`config.mk`:
```
export PLATFORM = ihp-sg13g2
export DESIGN_NAME = pipeline_controller
export DESIGN_NICKNAME = d
export VERILOG_FILES = /design/src/rtl/pipeline_pkg.sv /design/src/rtl/pipeline_controller_scoreboard.sv /design/src/rtl/pipeline_controller.sv
export SDC_FILE = /design/constraint.sdc
export NUM_CORES = 1
export LEC_CHECK = 0
export BUFFER_PORTS_ARGS = -buffer_cell sg13g2_buf_2
export CORE_MARGIN = 20
export CORE_UTILIZATION = 55
export CTS_CLUSTER_DIAMETER = 80
export DETAILED_ROUTE_END_ITERATION = 10
export HOLD_SLACK_MARGIN = 0.15
export MAX_ROUTING_LAYER = Metal4
export PLACE_DENSITY = 0.85
export SYNTH_ARGS = -nofsm -noshare
export SYNTH_HDL_FRONTEND = slang
export SYNTH_SLANG_ARGS = --single-unit
```
`constraint.sdc`:
```
create_clock -name clk -period 4.3 [get_ports clk]
set_clock_uncertainty 0.1 [all_clocks]
set_input_delay 0.86 -clock clk [delete_from_list [all_inputs] [get_ports clk]]
set_output_delay 0.86 -clock clk [all_outputs]
set_load 0.01 [all_outputs]
```
`src/rtl/pipeline_pkg.sv`:
```
// Shared definitions for the pipeline hazard/stall controller.
package pipeline_pkg;

  localparam int REG_KEY_W = 5;
  localparam int NUM_REGS  = 32;

  // Controller FSM: normal issue, or parked while a multi-cycle MDU op runs.
  typedef enum logic [0:0] {
    RUN      = 1'b0,
    MDU_WAIT = 1'b1
  } state_t;

  // One-hot mask for a register key.
  function automatic logic [NUM_REGS-1:0] key_mask(input logic [REG_KEY_W-1:0] key);
    logic [NUM_REGS-1:0] m;
    m      = '0;
    m[key] = 1'b1;
    return m;
  endfunction

endpackage

```
`src/rtl/pipeline_controller_scoreboard.sv`:
```
// Pending-load scoreboard: one busy bit per register key.
// A set and a clear of the same key in one cycle leave the bit set (the new
// load owns the register). Key 0 is hardwired idle.
module scoreboard
  import pipeline_pkg::*;
(
  input  logic                 clk,
  input  logic                 reset,
  input  logic                 set_en,
  input  logic [REG_KEY_W-1:0] set_key,
  input  logic                 clr_en,
  input  logic [REG_KEY_W-1:0] clr_key,
  output logic [NUM_REGS-1:0]  busy
);

  localparam logic [NUM_REGS-1:0] KEY0_MASK = NUM_REGS'(1);

  logic [NUM_REGS-1:0] busy_q;
  logic [NUM_REGS-1:0] set_mask;
  logic [NUM_REGS-1:0] clr_mask;
  logic [NUM_REGS-1:0] busy_next;

  // Next busy vector: clear first, then set, so a same-key set wins.
  always_comb begin
    set_mask  = set_en ? key_mask(set_key) : '0;
    clr_mask  = clr_en ? key_mask(clr_key) : '0;
    busy_next = ((busy_q & ~clr_mask) | set_mask) & ~KEY0_MASK;
  end

  // Busy register with synchronous active-low reset.
  always_ff @(posedge clk) begin
    if (!reset) busy_q <= '0;
    else        busy_q <= busy_next;
  end

  assign busy = busy_q & ~KEY0_MASK;

endmodule

```
`src/rtl/pipeline_controller.sv`:
```
// Pipeline control: load-use hazard detection via a pending-load scoreboard,
// branch flush, multi-cycle MDU wait with timeout, and a stall counter.
// Handshake: mdu_start is a single-cycle launch pulse; the controller then
// holds the front end until mdu_done is seen high for one cycle (or the wait
// times out). load_done/load_done_key is a one-cycle release of a pending key.
module pipeline_controller
  import pipeline_pkg::*;
#(
  parameter int MDU_TIMEOUT = 64,
  parameter int PERF_W      = 16
) (
  input  logic                 clk,
  input  logic                 reset,
  input  logic                 id_valid,
  input  logic [REG_KEY_W-1:0] id_src1_key,
  input  logic [REG_KEY_W-1:0] id_src2_key,
  input  logic [REG_KEY_W-1:0] id_rd_key,
  input  logic                 id_rd_en,
  input  logic                 id_is_load,
  input  logic                 id_is_mdu,
  input  logic                 ex_branch_taken,
  input  logic                 load_done,
  input  logic [REG_KEY_W-1:0] load_done_key,
  input  logic                 mdu_done,
  output logic                 pc_stall,
  output logic                 if_id_stall,
  output logic                 id_ex_bubble,
  output logic                 if_id_flush,
  output logic                 mdu_start,
  output logic                 mdu_timeout_err,
  output logic [NUM_REGS-1:0]  sb_busy,
  output logic [PERF_W-1:0]    stall_count
);

  localparam int CNT_W = (MDU_TIMEOUT > 2) ? $clog2(MDU_TIMEOUT) : 1;
  localparam logic [CNT_W-1:0] WAIT_LAST = CNT_W'(MDU_TIMEOUT - 1);

  state_t           state;
  logic [CNT_W-1:0] wait_cnt;
  logic             hazard;
  logic             issue;
  logic             sb_set;

  // A key is blocking if nonzero, pending, and not being released this cycle.
  function automatic logic key_blocked(input logic [NUM_REGS-1:0]  busy,
                                       input logic [REG_KEY_W-1:0] key,
                                       input logic                 done,
                                       input logic [REG_KEY_W-1:0] done_key);
    return (key != '0) && busy[key] && !(done && (key == done_key));
  endfunction

  // Hazard/issue decode and combinational pipeline controls.
  always_comb begin
    hazard       = 1'b0;
    issue        = 1'b0;
    pc_stall     = 1'b0;
    if_id_stall  = 1'b0;
    id_ex_bubble = 1'b0;
    if_id_flush  = 1'b0;
    mdu_start    = 1'b0;
    sb_set       = 1'b0;
    if (reset) begin
      if (state == RUN) begin
        hazard = id_valid &&
                 (key_blocked(sb_busy, id_src1_key, load_done, load_done_key) ||
                  key_blocked(sb_busy, id_src2_key, load_done, load_done_key) ||
                  key_blocked(sb_busy, id_rd_key,   load_done, load_done_key));
        issue  = id_valid && !hazard && !ex_branch_taken;
        if (ex_branch_taken) begin
          if_id_flush  = 1'b1;
          id_ex_bubble = 1'b1;
        end else if (hazard) begin
          pc_stall     = 1'b1;
          if_id_stall  = 1'b1;
          id_ex_bubble = 1'b1;
        end
        mdu_start = issue && id_is_mdu;
        sb_set    = issue && id_is_load && id_rd_en && (id_rd_key != '0);
      end else begin
        pc_stall     = 1'b1;
        if_id_stall  = 1'b1;
        id_ex_bubble = 1'b1;
      end
    end
  end

  scoreboard u_scoreboard (
    .clk     (clk),
    .reset   (reset),
    .set_en  (sb_set),
    .set_key (id_rd_key),
    .clr_en  (load_done),
    .clr_key (load_done_key),
    .busy    (sb_busy)
  );

  // MDU wait FSM with timeout counter and sticky abort flag.
  always_ff @(posedge clk) begin
    if (!reset) begin
      state           <= RUN;
      wait_cnt        <= '0;
      mdu_timeout_err <= 1'b0;
    end else begin
      case (state)
        RUN: begin
          if (mdu_start) begin
            state    <= MDU_WAIT;
            wait_cnt <= '0;
          end
        end
        MDU_WAIT: begin
          if (mdu_done) begin
            state <= RUN;
          end else if (wait_cnt == WAIT_LAST) begin
            state           <= RUN;
            mdu_timeout_err <= 1'b1;
          end else begin
            wait_cnt <= wait_cnt + CNT_W'(1);
          end
        end
        default: state <= RUN;
      endcase
    end
  end

  // Saturating count of cycles in which the PC is held.
  always_ff @(posedge clk) begin
    if (!reset)                          stall_count <= '0;
    else if (pc_stall && !(&stall_count)) stall_count <= stall_count + PERF_W'(1);
  end

endmodule

```
### Word level (Yosys, flattened, before mapping)

Cells that the tools add are included.

| operators by class | value |
|---|---|
| add/subtract/negate cells | 2 |
| multipliers | 0 |
| div/mod/pow operators | 0 |
| magnitude comparators | 6 |
| equal/unequal tests | 7 |
| shifts and indexed selects | 0 |
| multiplexer cells | 34 |
| bitwise logic cells | 5 |
| reduce and logical (&&, ||, !) cells | 33 |

Operators with widths:

| cell | count |
|---|---|
| $mux W32 | 2 |
| $and A32 B32 Y32 | 1 |
| $not A32 Y32 | 1 |
| $or A32 B32 Y32 | 1 |
| $lt A5 B6 Y1 const B | 4 |
| $mux W1 | 22 |
| $logic_and A1 B1 Y1 | 19 |
| $mux W6 | 3 |
| $add A16 B1 Y16 const B | 1 |
| $reduce_and A16 Y1 | 1 |
| $bmux W1 S5 | 3 |
| $eq A5 B5 Y1 | 3 |
| $reduce_bool A5 Y1 | 3 |
| $pmux W6 S2 | 1 |
| $demux W1 S5 | 2 |
| $ge A5 B1 Y1 const B | 2 |
| $add A6 B1 Y6 const B | 1 |
| $eq A6 B6 Y1 const B | 1 |
| $logic_not A1 Y1 | 6 |
| $ne A2 B2 Y1 const B | 3 |
| $reduce_and A3 Y1 | 2 |
| $logic_or A1 B1 Y1 | 2 |
| $not A1 Y1 | 2 |
| $pmux W1 S2 | 1 |

| word-level totals | value |
|---|---|
| register bits | 56 |
| bits in latches | 0 |
| memory bits (writable) | 0 |
| bits in read-only memories | 0 |
| input port bits | 29 |
| output and inout port bits | 54 |
| word-level logic and storage cells | 93 |
| memories kept | 0 |

### Logic depth before layout (Yosys ltp)

| logic depth | value |
|---|---|
| depth after elaboration | 17 |
| gate-level depth with buffers | 12 |

### Hierarchy

From an unflattened synthesis, not the netlist that was laid out.

| unflattened totals | value |
|---|---|
| cells, all modules | 474 |
| area, all modules | 7607.6 um2 |

Modules (own cells, without submodules):

| module | times used | cells an instance | area each (um2) |
|---|---|---|---|
| pipeline_controller | 1 | 287 | 4588.4 |
| scoreboard | 1 | 187 | 3019.2 |

### Least setup slack after synthesis

No wires, ideal clock.

| path | value |
|---|---|
| kind | input to output |
| start | input id_src2_key[2] |
| end | output pc_stall |
| arrival time | 2.029 ns |
| required time | 3.340 ns |
| slack | 1.311 ns |
| stages | 9 |
| cell sequence | buf_4 mux4_1 mux4_1 a22oi_1 buf_4 and4_1 buf_4 nor3_1 buf_1 |

| between the ends | value |
|---|---|
| longest elaborated chain between the ends | 11 |
| elaborated cells between the ends (all ways) | 15 |
| those cells by class | eq/ne (1); mux (6); reduce/logical (8) |

Ends and longest elaborated chain:

| element | line | source |
|---|---|---|
| start, declared | pipeline_controller.sv:16 | `input logic [REG_KEY_W-1:0] id_src2_key,` |
| $bmux W1 S5 / $eq A5 B5 Y1 (equally long branches) | pipeline_controller.sv:49 | `return (key != '0) && busy[key] && !(done && (key == done_key));` |
| $mux W1 (not written as such) / $logic_and A1 B1 Y1 (equally long branches) | pipeline_controller.sv:49 |  |
| $logic_and A1 B1 Y1 / $logic_not A1 Y1 (equally long branches) | pipeline_controller.sv:49 |  |
| $logic_and A1 B1 Y1 * | pipeline_controller.sv:49 |  |
| $logic_or A1 B1 Y1 * | pipeline_controller.sv:65 | `(key_blocked(sb_busy, id_src1_key, load_done, load_done_key) \|\|` |
| $logic_or A1 B1 Y1 * | pipeline_controller.sv:66 | `key_blocked(sb_busy, id_src2_key, load_done, load_done_key) \|\|` |
| $logic_and A1 B1 Y1 * | pipeline_controller.sv:64 | `hazard = id_valid &&` |
| $mux W1 * (4 in series) | - |  |
| end, declared | pipeline_controller.sv:25 | `output logic pc_stall,` |

Every way passes the cells marked *; elsewhere a longest branch is shown, timed or not. The select of a mux whose other input is x is not followed.

### Final worst setup path

| path | value |
|---|---|
| start | input id_src1_key[3] |
| end | output id_ex_bubble |

| between the ends | value |
|---|---|
| longest elaborated chain between the ends | 11 |
| elaborated cells between the ends (all ways) | 15 |
| those cells by class | eq/ne (1); mux (6); reduce/logical (8) |

Ends and longest elaborated chain:

| element | line | source |
|---|---|---|
| start, declared | pipeline_controller.sv:15 | `input logic [REG_KEY_W-1:0] id_src1_key,` |
| $bmux W1 S5 / $eq A5 B5 Y1 (equally long branches) | pipeline_controller.sv:49 |  |
| $mux W1 (not written as such) / $logic_and A1 B1 Y1 (equally long branches) | pipeline_controller.sv:49 |  |
| $logic_and A1 B1 Y1 / $logic_not A1 Y1 (equally long branches) | pipeline_controller.sv:49 |  |
| $logic_and A1 B1 Y1 * | pipeline_controller.sv:49 |  |
| $logic_or A1 B1 Y1 * | pipeline_controller.sv:65 |  |
| $logic_or A1 B1 Y1 * | pipeline_controller.sv:66 |  |
| $logic_and A1 B1 Y1 * | pipeline_controller.sv:64 |  |
| $mux W1 * | pipeline_controller.sv:72 | `end else if (hazard) begin` |
| $mux W1 * | pipeline_controller.sv:69 | `if (ex_branch_taken) begin` |
| $mux W1 * | pipeline_controller.sv:63 | `if (state == RUN) begin` |
| $mux W1 * | pipeline_controller.sv:62 | `if (reset) begin` |
| end, declared | pipeline_controller.sv:27 | `output logic id_ex_bubble,` |

Marks and branches as above.

==> summary.txt <==
Die
  • Chip Width: 158 µm
  • Die ar.: 25000 µm²
  • Core ar.: 13300 µm²
  • Initial Utilization: 57.4%
  • Row cnt: 30
  • Die Span Y: 158 µm
  • Tapcell Cnt: 0
  • I/O pin total: 83

Timing
  • RSZ-0062 raised after global routing: false
  • Setup TNS: 0 ns
  • Slew HR: 83.5%
  • Tmin final: 3.34 ns
  • Final setup violation count: 0
  • Hold Vio Cnt, Final: 0
  • Worst-Margin Slew: 0.413 ns
  • Slew Limit Fails: 0
  • Final period util: 77.6%
  • Worst Hold Slack: 0.235 ns
  • F_max: 0.300 GHz
  • Max-fanout violation count: 0

GRT
  • Metal3 GRT Util: 15.1%
  • Largest net degree at the start of global routing: 9
  • Metal4 GRT Util: 0.0559%
  • Initial antenna violation count: 0
  • Total grt overflow: 0
  • Global routing's busiest layer: Metal2
  • Total global-route track usage: 13.1%
  • Metal2 Usage GRT: 23.6%
  • Vias in the first global route: 3857
  • Global-route wire length before repair: 26500 µm

Final layout
  • Cell area after layout: 8520 µm²
  • Commonest non-fill, non-tap cells in the layout: buf_2 (81), dfrbpq_1 (55), tiehi (55), nand3_1 (49), o21ai_1 (43)
  • Antenna Cells: 0
  • Area growth, synth to finish: 11.3%
  • Most common cell after layout, fill and taps aside: buf_2
  • Final net count: 629
  • Core Util, Final: 63.9%
  • Share of cells above drive strength 1: 16.2%

Placement
  • GP Congestion: 0.628
  • DP Wirelength: 13500 µm
  • Cell Area, Placed: 8380 µm²
  • I/O Buffers: 81

Setup path
  • Critical Path Start Type: primary input
  • CP Class: primary input to output pin
  • Crit-path max cell delay: 0.26 ns
  • CP max-delay cell: nand3_1
  • Register-to-Register Path Depth: 9
  • Cell family with most CP delay: multiplexers
  • Cell Chain, Critical Path: buf_2, buf_1, mux2_1, mux4_1, mux4_1, nand2_2, nand3_1, nand2_1, a21oi_1, buf_2
  • Crit path max fanout: 8
  • CP Buf/Inv Count: 3
  • Cell count along the critical path: 10
  • Crit. End Element: output pin
  • Worst Path Required: 3.34 ns
  • CP arrival: 2.38 ns

Drt
  • DR iter-0 viols: 257
  • Via count: 3908
  • Post-DRT Antenna Nets: 0
  • WL/cell: 28.7 µm
  • First-pass iteration count of the detailed router: 5
  • Total Wirelength: 17200 µm
  • Via density: 6.52
  • Drc violations: 0

Clock network
  • Clock Tree Root: buf_4
  • Cts repair resizes: 0
  • Max H-tree Level: 3
  • CTS tree: done
  • Worst-path clk slew: 0.05 ns
  • CTS Buf Count: 9
  • Bufs on Longest Clock Path: 2
  • Post CTS Setup Buffer Count: 0
  • Hold-fix buffers, CTS: 0
  • Skew-Pair Late Insertion Delay: 0.24 ns
  • # clock sinks: 55

Run status
  • Status: complete, no violations

Logic synthesis
  • Mapped Cells: 474
  • Post-synthesis cell area: 7650 µm²
  • Count of cell types in the netlist: 37
  • FF+latch count, synth: 55
  • Mapped Avg Cell Area: 16.1 µm²
  • Yosys warning total: 1
  • Synth Flop Type: dfrbpq_1
  • Register area share after synthesis: 35.2%

Min path
  • HP Class: register to register
  • Hold depth: 2

Power and ir drop
  • Peak VDD IR: 2810 µV
  • Total power: 0.981 mW
  • Static leakage: 338 nW
  • PwrDens: 115 nW/µm²

Job
  • Max-cap viol count: 0
[cells in the mapped netlist, drive strengths merged, types with 12 or more instances]
cell,count,area (µm²)
dfrbpq,55,2690
nand3,49,445
buf,48,601
nand2,44,327
o21ai,43,390
nor2,32,232
mux2,29,526
mux4,23,876
and2,21,191
a21oi,17,154
inv,17,92.5
nand4,15,163
xor2,12,174
[kinds of logic after synthesis]
kind of cell | after synthesis | share of synthesized area (%)
AND/OR/NAND/NOR | 218 | 26.1
AO/OA/AOI/OAI | 67 | 8.30
buffers and inverters | 65 | 9.06
flip-flops | 55 | 35.2
multiplexers | 52 | 18.3
XOR/XNOR | 15 | 2.84
other | 2 | 0.190
[layout make-up]
type / instances / area, µm²
clock inverters: 1 / 5.44
inverters: 17 / 92.5
multi-input cells: 352 / 4250
fillers: 693 / 4820
repair buffers: 109 / 938
flip-flops and latches: 55 / 2690
tie cells: 56 / 406
clock buffers: 9 / 131
[power by group]
group          total (mW)  internal, mW  switching [mW]
logic               0.100        0.0471          0.0532
registers           0.691         0.690        0.000896
clock network       0.190        0.0781           0.111
[path summary, 6_finish.rpt]
kind	slack, ns	end	startpoint
max	0.96	id_ex_bubble	id_src1_key[3]
min reg2reg	0.23	wait_cnt[3]	wait_cnt[3]
max reg2reg	2.23	stall_count[9]	stall_count[0]
min	0.23	wait_cnt[3]	wait_cnt[3]
[worst reg2reg max path, stage delays in order, from the launching register on]
cell and delay [ns]:
dfrbpq_1 0.24, nand4_1 0.34, nor4_2 0.30, nand4_1 0.21, buf_1 0.17, buf_1 0.16
nand4_1 0.08, o21ai_1 0.07, a21oi_1 0.10, mux2_1 0.18
[routing by layer]
metal   wire length [µm]  vias up
Metal5                 0        -
Metal4               829        0
Metal3              7890      167
Metal2              8470     1795
Metal1                 -     1946
[per-stage QoR]
step	setup WS (ns)	cells
after floorplan	1.31	528
final	0.964	599
after CTS	0.955	599
after global placement	0.996	589
after global routing	0.820	599
after detailed placement	0.962	589
[flip-flops by register name, indices dropped and copies added, names as in the netlist]
register,cells
u_scoreboard.busy_q,31
stall_count,16
wait_cnt,6
mdu_timeout_err,1
state,1
(Power assumes the default switching activity.)
